**src/rtl/fifo_pkg.sv**
```systemverilog
// Shared constants and pointer arithmetic for the AXI-Stream synchronous FIFO.
// Holds the default parameter values and the wrap-aware occupancy helper.
package fifo_pkg;

    localparam int unsigned DEF_DATA_WIDTH    = 8;
    localparam int unsigned DEF_DEPTH         = 128;
    localparam int unsigned DEF_AFULL_MARGIN  = 4;    // almost-full sits this far below DEPTH
    localparam int unsigned DEF_AEMPTY_THRESH = 4;
    localparam int unsigned PTR_CALC_W        = 32;   // widest pointer the helper handles

    // Occupancy from two wrap-bit pointers: (wr - rd) mod 2^ptr_w.
    function automatic logic [PTR_CALC_W-1:0] ptr_count(
        input logic [PTR_CALC_W-1:0] wr_ptr,
        input logic [PTR_CALC_W-1:0] rd_ptr,
        input int unsigned           ptr_w
    );
        logic [PTR_CALC_W-1:0] mask;
        mask = (PTR_CALC_W'(1) << ptr_w) - PTR_CALC_W'(1);
        return (wr_ptr - rd_ptr) & mask;
    endfunction

endpackage

```
**src/rtl/axis_sync_fifo_if.sv**
```systemverilog
// AXI-Stream producer/consumer bundle around the FIFO.
// slave  : FIFO view (accepts s_axis_*, drives m_axis_*).
// master : environment view (drives s_axis_*, accepts m_axis_*).
interface axis_sync_fifo_if
    import fifo_pkg::*;
#(
    parameter int unsigned DATA_WIDTH = DEF_DATA_WIDTH
);

    logic [DATA_WIDTH-1:0] s_axis_fifo_data;
    logic                  s_axis_fifo_valid;
    logic                  s_axis_fifo_ready;
    logic [DATA_WIDTH-1:0] m_axis_fifo_data;
    logic                  m_axis_fifo_data_valid;
    logic                  m_axis_fifo_data_ready;

    modport slave (
        input  s_axis_fifo_data,
        input  s_axis_fifo_valid,
        output s_axis_fifo_ready,
        output m_axis_fifo_data,
        output m_axis_fifo_data_valid,
        input  m_axis_fifo_data_ready
    );

    modport master (
        output s_axis_fifo_data,
        output s_axis_fifo_valid,
        input  s_axis_fifo_ready,
        input  m_axis_fifo_data,
        input  m_axis_fifo_data_valid,
        output m_axis_fifo_data_ready
    );

endinterface

```
**src/rtl/axis_fifo_ptr_ctrl.sv**
```systemverilog
// Pointer controller for the synchronous FIFO: wrap-bit read/write pointers,
// push/pop qualification, flush/reset, and full/empty/count/almost flags.
// Ports: clk, reset (async, active-high), flush, s_valid, m_ready in;
//        wr_addr, rd_addr, push_c, s_ready, m_valid, full, empty,
//        almost_full, almost_empty, count out.
// Build option: AXIS_SYNC_FIFO_ALMOST_FLAGS_EN enables threshold almost-flags;
// otherwise almost_full/almost_empty mirror full/empty.
module axis_fifo_ptr_ctrl
    import fifo_pkg::*;
#(
    parameter int unsigned DEPTH         = DEF_DEPTH,
    parameter int unsigned PTR_SIZE      = $clog2(DEPTH),
    parameter int unsigned AFULL_THRESH  = DEPTH - DEF_AFULL_MARGIN,
    parameter int unsigned AEMPTY_THRESH = DEF_AEMPTY_THRESH
) (
    input  logic                clk,
    input  logic                reset,
    input  logic                flush,
    input  logic                s_valid,
    input  logic                m_ready,
    output logic [PTR_SIZE-1:0] wr_addr,
    output logic [PTR_SIZE-1:0] rd_addr,
    output logic                push_c,
    output logic                s_ready,
    output logic                m_valid,
    output logic                full,
    output logic                empty,
    output logic                almost_full,
    output logic                almost_empty,
    output logic [PTR_SIZE:0]   count
);

    localparam int unsigned PTR_W = PTR_SIZE + 1;

    typedef logic [PTR_SIZE:0] ptr_t;

    ptr_t wr_ptr_q, wr_ptr_d;
    ptr_t rd_ptr_q, rd_ptr_d;
    logic pop_c;

    // Status derived purely from the registered pointers.
    assign empty   = (wr_ptr_q == rd_ptr_q);
    assign full    = (wr_ptr_q[PTR_SIZE] != rd_ptr_q[PTR_SIZE]) &&
                     (wr_ptr_q[PTR_SIZE-1:0] == rd_ptr_q[PTR_SIZE-1:0]);
    assign count   = PTR_W'(ptr_count(PTR_CALC_W'(wr_ptr_q), PTR_CALC_W'(rd_ptr_q), PTR_W));
    assign s_ready = !full;
    assign m_valid = !empty;
    assign push_c  = s_valid && s_ready;
    assign pop_c   = m_valid && m_ready;
    assign wr_addr = wr_ptr_q[PTR_SIZE-1:0];
    assign rd_addr = rd_ptr_q[PTR_SIZE-1:0];

`ifdef AXIS_SYNC_FIFO_ALMOST_FLAGS_EN
    if (AFULL_THRESH > DEPTH) begin : g_bad_afull
        $error("AFULL_THRESH must not exceed DEPTH");
    end
    if (AEMPTY_THRESH >= DEPTH) begin : g_bad_aempty
        $error("AEMPTY_THRESH must be below DEPTH");
    end

    assign almost_full  = (count >= PTR_W'(AFULL_THRESH));
    assign almost_empty = (count <= PTR_W'(AEMPTY_THRESH));
`else
    // Thresholds have no effect in this build; kept so both builds share parameters.
    localparam int unsigned unused_thresh = AFULL_THRESH + AEMPTY_THRESH;

    assign almost_full  = full;
    assign almost_empty = empty;
`endif

    // Next pointers: flush wins over any push/pop in the same cycle.
    always_comb begin
        wr_ptr_d = wr_ptr_q;
        rd_ptr_d = rd_ptr_q;
        if (flush) begin
            wr_ptr_d = '0;
            rd_ptr_d = '0;
        end else begin
            if (push_c) wr_ptr_d = wr_ptr_q + PTR_W'(1);
            if (pop_c)  rd_ptr_d = rd_ptr_q + PTR_W'(1);
        end
    end

    always_ff @(posedge clk or posedge reset) begin
        if (reset) begin
            wr_ptr_q <= '0;
            rd_ptr_q <= '0;
        end else begin
            wr_ptr_q <= wr_ptr_d;
            rd_ptr_q <= rd_ptr_d;
        end
    end

endmodule

```
**src/rtl/axis_sync_fifo.sv**
```systemverilog
// Single-clock first-word-fall-through AXI-Stream FIFO.
// Ports: clk, reset (async, active-high), flush (sync clear),
//        axis (slave modport: s_axis_fifo_* in, m_axis_fifo_* out),
//        full, empty, almost_full, almost_empty, count (0..DEPTH).
// Build option: AXIS_SYNC_FIFO_ALMOST_FLAGS_EN selects threshold-based
// almost-flags (AFULL_THRESH / AEMPTY_THRESH); otherwise they equal full/empty.
module axis_sync_fifo
    import fifo_pkg::*;
#(
    parameter int unsigned DATA_WIDTH    = DEF_DATA_WIDTH,
    parameter int unsigned DEPTH         = DEF_DEPTH,
    parameter int unsigned PTR_SIZE      = $clog2(DEPTH),
    parameter int unsigned AFULL_THRESH  = DEPTH - DEF_AFULL_MARGIN,
    parameter int unsigned AEMPTY_THRESH = DEF_AEMPTY_THRESH
) (
    input  logic                clk,
    input  logic                reset,
    input  logic                flush,
    axis_sync_fifo_if.slave     axis,
    output logic                full,
    output logic                empty,
    output logic                almost_full,
    output logic                almost_empty,
    output logic [PTR_SIZE:0]   count
);

    if (DEPTH < 2 || (DEPTH & (DEPTH - 1)) != 0) begin : g_bad_depth
        $error("DEPTH must be a power of two and at least 2");
    end
    if ((1 << PTR_SIZE) != DEPTH) begin : g_bad_ptr_size
        $error("PTR_SIZE must equal clog2(DEPTH)");
    end

    logic [PTR_SIZE-1:0]   wr_addr;
    logic [PTR_SIZE-1:0]   rd_addr;
    logic                  push_c;
    logic [DATA_WIDTH-1:0] mem_q [DEPTH];

    axis_fifo_ptr_ctrl #(
        .DEPTH         (DEPTH),
        .PTR_SIZE      (PTR_SIZE),
        .AFULL_THRESH  (AFULL_THRESH),
        .AEMPTY_THRESH (AEMPTY_THRESH)
    ) u_ptr_ctrl (
        .clk          (clk),
        .reset        (reset),
        .flush        (flush),
        .s_valid      (axis.s_axis_fifo_valid),
        .m_ready      (axis.m_axis_fifo_data_ready),
        .wr_addr      (wr_addr),
        .rd_addr      (rd_addr),
        .push_c       (push_c),
        .s_ready      (axis.s_axis_fifo_ready),
        .m_valid      (axis.m_axis_fifo_data_valid),
        .full         (full),
        .empty        (empty),
        .almost_full  (almost_full),
        .almost_empty (almost_empty),
        .count        (count)
    );

    // Storage is never reset or flushed; only the pointers define contents.
    always_ff @(posedge clk) begin
        if (push_c) mem_q[wr_addr] <= axis.s_axis_fifo_data;
    end

    // Fall-through head: the write port never targets rd_addr while not empty.
    assign axis.m_axis_fifo_data = mem_q[rd_addr];

endmodule

```
**src/flat_wrapper.sv**
```systemverilog
// flat-port wrapper written by rule: the top's interface ports become plain ports
module axis_sync_fifo_flat import fifo_pkg::*;
#(
    parameter int unsigned DATA_WIDTH    = DEF_DATA_WIDTH,
    parameter int unsigned DEPTH         = DEF_DEPTH,
    parameter int unsigned PTR_SIZE      = $clog2(DEPTH),
    parameter int unsigned AFULL_THRESH  = DEPTH - DEF_AFULL_MARGIN,
    parameter int unsigned AEMPTY_THRESH = DEF_AEMPTY_THRESH
)
  (clk, reset, flush, full, empty, almost_full, almost_empty, count, axis_s_axis_fifo_data, axis_s_axis_fifo_valid, axis_s_axis_fifo_ready, axis_m_axis_fifo_data, axis_m_axis_fifo_data_valid, axis_m_axis_fifo_data_ready);
  axis_sync_fifo_if #(.DATA_WIDTH(DATA_WIDTH)) axis_i ();
  input  logic clk;
  input  logic reset;
  input  logic flush;
  output logic full;
  output logic empty;
  output logic almost_full;
  output logic almost_empty;
  output logic [PTR_SIZE:0] count;
  input wire logic [$bits(axis_i.s_axis_fifo_data)-1:0] axis_s_axis_fifo_data;
  input wire logic [$bits(axis_i.s_axis_fifo_valid)-1:0] axis_s_axis_fifo_valid;
  output wire logic [$bits(axis_i.s_axis_fifo_ready)-1:0] axis_s_axis_fifo_ready;
  output wire logic [$bits(axis_i.m_axis_fifo_data)-1:0] axis_m_axis_fifo_data;
  output wire logic [$bits(axis_i.m_axis_fifo_data_valid)-1:0] axis_m_axis_fifo_data_valid;
  input wire logic [$bits(axis_i.m_axis_fifo_data_ready)-1:0] axis_m_axis_fifo_data_ready;
  assign axis_i.s_axis_fifo_data = axis_s_axis_fifo_data;
  assign axis_i.s_axis_fifo_valid = axis_s_axis_fifo_valid;
  assign axis_s_axis_fifo_ready = axis_i.s_axis_fifo_ready;
  assign axis_m_axis_fifo_data = axis_i.m_axis_fifo_data;
  assign axis_m_axis_fifo_data_valid = axis_i.m_axis_fifo_data_valid;
  assign axis_i.m_axis_fifo_data_ready = axis_m_axis_fifo_data_ready;
  axis_sync_fifo #(.DATA_WIDTH(DATA_WIDTH), .DEPTH(DEPTH), .PTR_SIZE(PTR_SIZE), .AFULL_THRESH(AFULL_THRESH), .AEMPTY_THRESH(AEMPTY_THRESH)) u_core (.clk(clk), .reset(reset), .flush(flush), .axis(axis_i), .full(full), .empty(empty), .almost_full(almost_full), .almost_empty(almost_empty), .count(count));
endmodule
```
**config.mk**
```make
export PLATFORM = ihp-sg13g2
export DESIGN_NAME = axis_sync_fifo_flat
export DESIGN_NICKNAME = d
export VERILOG_FILES = /design/src/rtl/fifo_pkg.sv /design/src/rtl/axis_sync_fifo_if.sv /design/src/rtl/axis_fifo_ptr_ctrl.sv /design/src/rtl/axis_sync_fifo.sv /design/src/flat_wrapper.sv
export SDC_FILE = /design/constraint.sdc
export NUM_CORES = 1
export LEC_CHECK = 0
export BUFFER_PORTS_ARGS = -buffer_cell sg13g2_buf_2
export CAP_MARGIN = 10
export CELL_PAD_IN_SITES_DETAIL_PLACEMENT = 0
export CELL_PAD_IN_SITES_GLOBAL_PLACEMENT = 1
export CORE_MARGIN = 24
export CORE_UTILIZATION = 49
export DETAILED_ROUTE_END_ITERATION = 7
export HOLD_SLACK_MARGIN = 0.06
export PLACE_DENSITY_LB_ADDON = 0.1
export SLEW_MARGIN = 30
export SYNTH_ARGS = -nofsm -noshare
export SYNTH_HDL_FRONTEND = slang
export SYNTH_SLANG_ARGS = --single-unit
export TNS_END_PERCENT = 20
```
**constraint.sdc**
```tcl
create_clock -name clk -period 1.8 [get_ports clk]
set_input_delay 0.36 -clock clk [delete_from_list [all_inputs] [get_ports clk]]
set_output_delay 0.36 -clock clk [all_outputs]
set_load 0.005 [all_outputs]
```
==> Word-level counts from Yosys, hierarchy flattened <==
Memories as Yosys holds them, arrays and structs flattened.
Index checks and enable logic that the tools add are counted.
{ "classes": {"addsub": 3, "multipliers": 0, "div_mod_pow": 0, "magnitude_cmp": 0, "eq_ne": 3, "shift": 0, "n_mux": 6, "bitwise": 0, "reduce_logical": 7} }
{ "op_table": {"columns": ["op", "n"], "rows": [
  ["$mux W8", 4],
  ["$add A8 B1 Y8 const B", 2],
  ["$eq A8 B8 Y1", 1],
  ["$sub A8 B8 Y8", 1],
  ["$eq A7 B7 Y1", 1],
  ["$reduce_bool A2 Y1", 2],
  ["$logic_and A1 B1 Y1", 3],
  ["$logic_not A1 Y1", 2],
  ["$mux W1", 2],
  ["$ne A1 B1 Y1", 1]
]} }
{ "word_totals": {"ff_bits": 16, "latch_bits": 0, "mem_bits_rw": 1024, "mem_bits_ro": 0, "out_inout_bits": 22, "word_cells": 22, "memories": 1} }
{ "mem_list": {"columns": ["name", "words", "word_bits", "read_ports", "rd_ports_with_merged_regs", "wr", "line", "rtl"], "rows": [
  ["u_core.mem_q", 128, 8, 1, 0, 1, "axis_sync_fifo.sv:37", "logic [DATA_WIDTH-1:0] mem_q [DEPTH];"]
]} }

==> Depth between registers and ports, before layout <==
Gate-level depths: netlist of run 1.
{ "depth": {"word_depth": 6, "mapped_depth": 13} }

==> By module <==
Synthesis of run 1 repeated with hierarchy kept, for this count alone.
{ "hier_totals": {"hier_cells": 3346, "hier_area_um2": 90629.9} }
{ "modules_own_cells": {"columns": ["mod", "instances", "cells_per_inst", "area_each_um2"], "rows": [
  ["axis_sync_fifo", 1, 3206, 88596.0],
  ["axis_fifo_ptr_ctrl", 1, 140, 2033.9]
]} }

==> Worst setup path after synthesis of run 1 <==
No wires, ideal clock.
{ "synth_path": {"kind": "register to output", "startpoint": "register u_core.u_ptr_ctrl.rd_ptr_q[0]", "endpoint": "output axis_m_axis_fifo_data[6]", "t_arrival_ns": 1.444, "setup_slack_ns": -0.004, "stages_incl_launch_ff": 8, "path_cell_list": "dfrbpq_1 > buf_8 > buf_2 > buf_1 > mux4_1 > mux4_1 > a22oi_1 > nand4_1"} }
{ "synth_between": {"elab_chain_len": 1} }
{ "synth_rtl": {"columns": ["item", "line", "rtl"], "rows": [
  ["from (decl)", "axis_fifo_ptr_ctrl.sv:38", "ptr_t rd_ptr_q, rd_ptr_d;"],
  ["from (signal assigned)", "axis_fifo_ptr_ctrl.sv:90", "rd_ptr_q <= rd_ptr_d;"],
  ["$mem_v2 Z128 W8", null, null],
  ["to (decl)", "flat_wrapper.sv:23", "output wire logic [$bits(axis_i.m_axis_fifo_data)-1:0] axis_m_axis_fifo_data;"]
]} }
Every way passes these cells.

==> Final worst setup path of run 1 <==
{ "layout_path": {"startpoint": "register u_core.u_ptr_ctrl.rd_ptr_q[0]", "endpoint": "output axis_m_axis_fifo_data[5]"} }
The elaborated chain is that of the path after synthesis.

==> results.cfg, run 1 <==
[run_status]
outcome = finished, violations left
violations = max-fanout violations, negative setup slack

[power]
p_sw_share_pct = 15.9
max-vdd-ir-drop_mv = 10.3
reg_power_share_pct = 52.7
comb_power_share_pct = 11.5
leakage_nw = 5240
switching_power_mw = 9.67
p_int_mw = 51.0
clock_power_share_pct = 35.9
power-per-cell-area_nw_per_um2 = 546

[timing]
slew-limit-headroom_pct = 81.9
transition_time_at_the_pin_with_the_least_slew_margin_ns = 0.454
setup_viol = 1039
layout_worst_path_cycle_share_pct = 144
setup_slack_ns = -0.799
report.final.slew_viol_count = 0
grt_setup_unrepaired = yes
finalWorstPathRequiredPeriod_ns = 2.60
clock.fmax_mhz = 385
clock-skew-final_ns = 0.00856
fin_tns_setup_ns = -129.38
report.final.hold_viol_count = 0
max_fanout_violation_count = 1

[logic_synthesis]
netlist_instances = 3117
synth_top_area_share_pct = 57.3
post-synth-top-count-cell = sg13g2_dfrbpq_1
ys_ff_latch = 1040
ys_dominant_reg_cell = sg13g2_dfrbpq_1
yosys_warnings = 1
synth_area_um2 = 88900
yosys.cell_types.count = 34
postSynthAreaPerCell_um2 = 28.5
synth.top_cells.by_area = sg13g2_dfrbpq_1 (57%), sg13g2_mux2_1 (21%), sg13g2_mux4_1 (14%)
netlist.top_cell.by_area = sg13g2_dfrbpq_1
synth.cells.most_frequent = sg13g2_dfrbpq_1 (1040), sg13g2_mux2_1 (1025), sg13g2_mux4_1 (320)
synth_seq_area_share_pct = 57.3

[global_routing]
global_route.usage.total_pct = 10.4
grt_max_degree = 17
gr-total-overflow = 0
grt_first_pass_wirelength_mm = 266
antenna_found_initial = 1
first_global_vias = 31400

[routing]
vias_per_cell = 6.10
wl_metal4_mm = 1.70
drtIter0Drc = 1141
drc_errors = 0
vias = 28300
firstDrtPassIters = 4
final_antenna_net_count = 0
dr_wl_metal3_mm = 82.9
avgRoutedWirePerCell_um = 39.4
top_layer = Metal4
wirelength_metal2_mm = 97.9
drt_wl_total_mm = 183

[clock_network]
cts_buffer_depth = 4
cts_inserted_buffers = 179
ctsRootBufferMaster = sg13g2_buf_16
clkSlewWorstSetupHoldPaths_ns = 0.02
later_pin_clock_latency_in_the_skew_report_ns = 0.41
clock_sink_count = 1040
tritoncts_clock_tree = built
cts_htree_levels = 5

[critical_path]
rr_worst_depth = 15
critPathLaunchType = flop
critical-path-slowest-cell = sg13g2_nand4_1
critical_path_peak_fanout = 8
cp.required_ns = 1.44
path_cells = buf_8 > buf_16 > buf_4 > mux4_1 > mux4_1 > a22oi_1 > nand4_1 > buf_4 > buf_4
timing.reg2reg.setup_slack_ns = -0.18
critical_path.most_common_cell = sg13g2_buf_4
cp-startpoint = u_core.u_ptr_ctrl.rd_ptr_q[0]
regToRegStartpoint = u_core.u_ptr_ctrl.rd_ptr_q[0]
worst_path_arrival_ns = 2.24
worst_r2r_endpoint = u_core.mem_q[126][3]
criticalPathCategory = flop to output port
endpoint_kind = output port
cp_slowest_stage_delay_ns = 0.31

[layout]
final_layout_size_suffix_gt1_share_pct = 15.2
core_util_final_pct = 61.7
flow.area_growth_from_synthesis_pct = 25.1
final_area_um2 = 111000
n_antenna_cell = 0
filler_cell_count = 8067
final-instance-count-excl-fill = 4632
finalNetCount = 4645

[hold_path]
holdPathStages = 3
hold_path_class = input pin to flop
worst_hold_startpoint = axis_s_axis_fifo_data[7]
hold_path_end = u_core.mem_q[34][7]

[place]
numPlacedInstances = 4419
dpl-instance-area_um2 = 101000
place.port_buffers = 34
routabilityCongestion = 0.461
hpwl_mm = 137
placement.setup.worst_slack_ns = -0.731

[floorplan]
core-area_um2 = 180000
tap_cells = 0
die_area_um2 = 225000
boundaryPins = 35
core.rowCount = 112
initial_core_util_pct = 49.3
floorplan.die.width_um = 474
die_height_um = 474

[run]
max_cap_violations = 0
## through the flow
step	hold slack [ns]	power (mW)
final	0.274	60.7
after global routing	0.219	62.1
after CTS	0.223	60.7
after detailed placement	0.309	38.6
after global placement	0.308	38.5
after floorplan	0.298	36.7
## logic make-up (layout without fill, tap and decap cells)
| family | count (synthesis) | after routing | share of synthesized area (%) |
|---|---|---|---|
| buffers and inverters | 400 | 892 | 4.68 |
| other | 1 | 1024 | 0.00816 |
| muxes | 1345 | 1345 | 34.6 |
| AOI/OAI and AO/OA | 41 | 41 | 0.486 |
| DFF | 1040 | 1040 | 57.3 |
| xor gates and xnor gates | 30 | 30 | 0.490 |
| and+or+nand+nor | 260 | 260 | 2.41 |
## timing repair
| item | in CTS | in global routing |
|---|---|---|
| pin swaps | 48 | 24 |
| setup buffers | 26 | 18 |
| resized for setup | 147 | 66 |
| hold buffers | 1 | 0 |
| endpoints found under the hold margin | 1 | 0 |
| setup endpoints to repair | 1061 | 1058 |
## cell type report
cell class / instances / area [µm²] / share of cell area [%]
tie: 1024 / 7430 / 6.68
multi-input combinational: 1676 / 34100 / 30.7
inverter: 12 / 79.8 / 0.0717
sequential: 1040 / 51000 / 45.8
timing repair buffer: 699 / 10500 / 9.40
clock buffer: 181 / 8210 / 7.38
## power groups by stage
stage                     combinational (mW)  clock, mW  sequential, mW
after global placement                  6.31          0            32.2
after floorplan                         4.55          0            32.2
final                                   6.95       21.8            32.0
after detailed placement                6.37          0            32.2
after global routing                    7.27       22.8            32.0
after CTS                               6.83       21.9            32.0
## state kept, by name (all words and copies together), names as in the netlist
name / cells
u_core.mem_q: 1024
u_core.u_ptr_ctrl.rd_ptr_q: 8
u_core.u_ptr_ctrl.wr_ptr_q: 8
## worst max path at each step
| stage | end | depth (start not counted) |
|---|---|---|
| 3_3_place_gp | axis_m_axis_fifo_data[2] | 10 |
| 5_1_grt | axis_m_axis_fifo_data[5] | 10 |
| 4_1_cts | axis_m_axis_fifo_data[2] | 11 |
| 6_report | axis_m_axis_fifo_data[5] | 9 |
| 3_5_place_dp | axis_m_axis_fifo_data[5] | 10 |
| 2_1_floorplan | axis_m_axis_fifo_data[6] | 7 |
## worst max-delay path: cells and delay by family (launching register included)
kind	cells	cell delay, ns
buf+inv	5	0.57
mux	2	0.53
simple gates	1	0.31
flops	1	0.22
compound gates	1	0.20
## metal layers
metal / GRT usage, % / vias up
Metal5: 0 / -
Metal1: - / 14600
Metal4: 0.0831 / 0
Metal2: 25.0 / 13400
Metal3: 17.3 / 250
## layout by cell type, fill, tap and decap left out, drive strengths merged, types with 2 or more instances in the layout
cell type and instances:
tiehi 1024, xor2 11, nor3 22, xnor2 19
buf 879, nand3 10, dfrbpq 1040, a21oi 6
and2 6, nand2 62, or3 2, nand2b 8
a22oi 31, nor2b 7, mux4 320, o21ai 3
nor4 2, nand4 12, nor2 121, mux2 1025
inv 12, or2 5
(Power assumes the default switching activity.)
==> run 2, diff against run 1 <==
--- a/config.mk
+++ b/config.mk
@@ -5,12 +5,13 @@
 export SDC_FILE = /design/constraint.sdc
 export NUM_CORES = 1
 export LEC_CHECK = 0
+export ABC_AREA = 1
 export BUFFER_PORTS_ARGS = -buffer_cell sg13g2_buf_2
 export CAP_MARGIN = 10
 export CELL_PAD_IN_SITES_DETAIL_PLACEMENT = 0
 export CELL_PAD_IN_SITES_GLOBAL_PLACEMENT = 1
 export CORE_MARGIN = 24
-export CORE_UTILIZATION = 49
+export CORE_UTILIZATION = 46
 export DETAILED_ROUTE_END_ITERATION = 7
 export HOLD_SLACK_MARGIN = 0.06
 export PLACE_DENSITY_LB_ADDON = 0.1
==> run 2 against run 1 <==
The flow still finishes with violations (max-fanout violations, negative setup slack). Clock skew rose by 0.0046 ns. Area after synthesis rose by 16%. Sequential cell count did not move. Routed wire length rose by 43%. Count of clock-buffer cells in the layout did not move. Critical path depth rose by 7. Hold slack got worse by 0.072 ns. Die area rose by 22%.
==> results.cfg, run 2 <==
[critical_path]
rr_worst_depth = 22
worst_r2r_endpoint = u_core.mem_q[61][4]
timing.reg2reg.setup_slack_ns = -0.47
critical-path-slowest-cell = sg13g2_dfrbpq_2
worst_path_arrival_ns = 2.23
regToRegStartpoint = u_core.u_ptr_ctrl.rd_ptr_q[1]
critPathLaunchType = flop
endpoint_kind = output port
cp_slowest_stage_delay_ns = 0.19
critical_path_peak_fanout = 8
path_cells = buf_8 > nand2_2 > inv_2 > buf_8 > buf_16 > buf_8 > buf_2 > buf_1 > a21oi_1 > nand3_1 > nand3_1 > nand3_1 > nand3_1 > nor2b_2 > nor2_2 > buf_2
critical_path.most_common_cell = sg13g2_nand3_1
criticalPathCategory = flop to output port
cp.required_ns = 1.44

[layout]
most_common_cell_after_layout_fill_and_taps_aside = sg13g2_nand2_1
registers.top_by_ff_count = u_core.mem_q
layout_top_registers = u_core.mem_q x1024, u_core.u_ptr_ctrl.rd_ptr_q x8, u_core.u_ptr_ctrl.wr_ptr_q x8
final_layout_size_suffix_gt1_share_pct = 12.9
multi_input_area_um2 = 41800
seq_area_um2 = 51000
filler_cell_count = 12500
max_reg_flops = 1024
flow.area_growth_from_synthesis_pct = 22.1
final_cell_mix = sg13g2_nand2_1 (2250), sg13g2_nand3_1 (1593), sg13g2_dfrbpq_1 (1038)
finalNetCount = 8805
core_util_final_pct = 56.9
n_antenna_cell = 0

[logic_synthesis]
synth_top_area_share_pct = 49.2
ys_ff_latch = 1040
netlist_instances = 6905
ys_dominant_reg_cell = sg13g2_dfrbpq_1
synth_seq_area_share_pct = 49.2
netlist.top_cell.by_area = sg13g2_dfrbpq_1
synth_area_um2 = 104000
yosys_warnings = 1
yosys.cell_types.count = 29
synth.top_cells.by_area = sg13g2_dfrbpq_1 (49%), sg13g2_nand2_1 (17%), sg13g2_nand3_1 (14%)
postSynthAreaPerCell_um2 = 15.0
post-synth-top-count-cell = sg13g2_nand2_1
synth.cells.most_frequent = sg13g2_nand2_1 (2398), sg13g2_nand3_1 (1593), sg13g2_dfrbpq_1 (1040)

[power]
power-per-cell-area_nw_per_um2 = 471
p_sw_share_pct = 18.6
switching_power_mw = 11.1
reg_power_share_pct = 53.3
clock_power_share_pct = 37.2
max-vdd-ir-drop_mv = 32.3
p_int_mw = 48.5
leakage_nw = 6710
comb_power_share_pct = 9.5

[routing]
drt_wl_total_mm = 261
dr_wl_metal3_mm = 120
avgRoutedWirePerCell_um = 29.7
wirelength_metal2_mm = 131
final_antenna_net_count = 0
firstDrtPassIters = 5
wl_metal4_mm = 9.70
drtIter0Drc = 2827
vias_per_cell = 5.73
vias = 50300
drc_errors = 0

[floorplan]
core-area_um2 = 222000
floorplan.die.width_um = 522
boundaryPins = 35
die_area_um2 = 273000
tap_cells = 0
core.rowCount = 124
initial_core_util_pct = 46.6
die_height_um = 522

[timing]
transition_time_at_the_pin_with_the_least_slew_margin_ns = 0.350
clock.fmax_mhz = 386
layout_worst_path_cycle_share_pct = 144
setup_slack_ns = -0.791
clock-skew-final_ns = 0.0132
finalWorstPathRequiredPeriod_ns = 2.59
grt_setup_unrepaired = yes
report.final.hold_viol_count = 0
report.final.slew_viol_count = 0
setup_viol = 1053
slew-limit-headroom_pct = 86.0
max_fanout_violation_count = 1
fin_tns_setup_ns = -349.32

[place]
routabilityCongestion = 0.494
hpwl_mm = 203
placement.setup.worst_slack_ns = -0.702
place.port_buffers = 34

[run_status]
outcome = finished, violations left
violations = max-fanout violations, negative setup slack

[hold_path]
hold_path_class = input pin to flop
worst_hold_startpoint = axis_m_axis_fifo_data_ready
holdPathStages = 3
hold_path_end = u_core.u_ptr_ctrl.rd_ptr_q[0]

[global_routing]
global_route.usage.total_pct = 12.0
grt_max_degree = 17
first_global_vias = 50400
grt_first_pass_wirelength_mm = 380
gr-total-overflow = 0
antenna_found_initial = 0

[clock_network]
cts_htree_levels = 5
cts_inserted_buffers = 179
ctsRootBufferMaster = sg13g2_buf_16
clock_sink_count = 1040
tritoncts_clock_tree = built
cts_buffer_depth = 4
clkSlewWorstSetupHoldPaths_ns = 0.03
later_pin_clock_latency_in_the_skew_report_ns = 0.42

[run]
max_cap_violations = 0
==> run 2: cell count changes after synthesis, moves of 46 or more <==
cell             previous run  this run
sg13g2_nand2_1             62      2398
sg13g2_nand3_1             10      1593
sg13g2_mux2_1            1025         0
sg13g2_nand2b_1             8       369
sg13g2_a21oi_1              6       329
sg13g2_mux4_1             320         0
sg13g2_buf_2               67       198
sg13g2_inv_1               12       125
sg13g2_o21ai_1              3        95
sg13g2_buf_16               1        79
sg13g2_buf_1              218       286
sg13g2_nor2_1             110        64
==> run 2: per-stage QoR <==
stage / total power [mW] / instance area (µm²) / std cells / hold WS (ns)
4_1_cts: 59.4 / 124000 / 8752 / 0.0931
3_3_place_gp: 37.2 / 115000 / 8550 / 0.271
6_report: 59.5 / 126000 / 8792 / 0.202
2_1_floorplan: 34.6 / 111000 / 7928 / 0.262
5_1_grt: 61.1 / 126000 / 8792 / 0.0894
3_5_place_dp: 37.2 / 115000 / 8550 / 0.275
==> run 2: worst max-delay path by stage <==
stage,endpoint,slack (ns),cells after the start,from
2_1_floorplan,u_core.mem_q[56][7],0.20,20,u_core.u_ptr_ctrl.rd_ptr_q[1]
3_3_place_gp,axis_m_axis_fifo_data[6],-0.68,16,u_core.u_ptr_ctrl.rd_ptr_q[1]
3_5_place_dp,axis_m_axis_fifo_data[6],-0.70,16,u_core.u_ptr_ctrl.rd_ptr_q[1]
4_1_cts,axis_m_axis_fifo_data[6],-0.90,16,u_core.u_ptr_ctrl.rd_ptr_q[0]
5_1_grt,axis_m_axis_fifo_data[6],-1.03,16,u_core.u_ptr_ctrl.rd_ptr_q[0]
6_report,axis_m_axis_fifo_data[6],-0.79,16,u_core.u_ptr_ctrl.rd_ptr_q[0]
==> run 2: critical path: cells and delay by family, from the launching register on <==
family          cells  cell delay [ns]
simple gates        7             0.77
buf+inv             8             0.75
flops               1             0.19
compound gates      1             0.08
==> run 2: cell families (layout without fill, tap and decap cells) <==
| group | count (synthesis) | count (layout) | share of synthesized area, % |
|---|---|---|---|
| compound gates | 486 | 486 | 4.37 |
| xor+xnor | 11 | 11 | 0.154 |
| buf+inv | 864 | 1728 | 11.0 |
| flops | 1040 | 1040 | 49.2 |
| other cells | 1 | 1024 | 0.00701 |
| simple gates | 4503 | 4503 | 35.2 |
==> run 2: layout make-up <==
class                   count  share of cell area [%]
repair buffers           1414                    13.7
clock buffers             181                    6.49
flip-flops and latches   1040                    40.3
tie cells                1024                    5.88
inverters                 133                   0.627
multi-input cells        5000                    33.1
==> run 2: power groups by stage <==
stage / Combinational [mW] / Sequential (mW) / Clock (mW)
2_1_floorplan: 2.67 / 31.9 / 0
3_3_place_gp: 5.21 / 32.0 / 0
3_5_place_dp: 5.21 / 32.0 / 0
4_1_cts: 5.47 / 31.7 / 22.2
5_1_grt: 6.21 / 31.7 / 23.1
6_report: 5.65 / 31.7 / 22.2
==> run 2: repair_timing <==
item,in CTS,in global routing
setup buffers,23,53
endpoints found under the hold margin,2,0
resized for setup,185,237
endpoints found under the setup margin,1055,1055
gates cloned,0,0
hold buffers,1,0
pin swaps,73,100
==> run 2: routing by layer <==
layer	global-route usage, %	part of all wire [%]
Metal5	0	0.021
Metal3	20.3	46
Metal2	28.3	50
Metal4	0.295	3.7
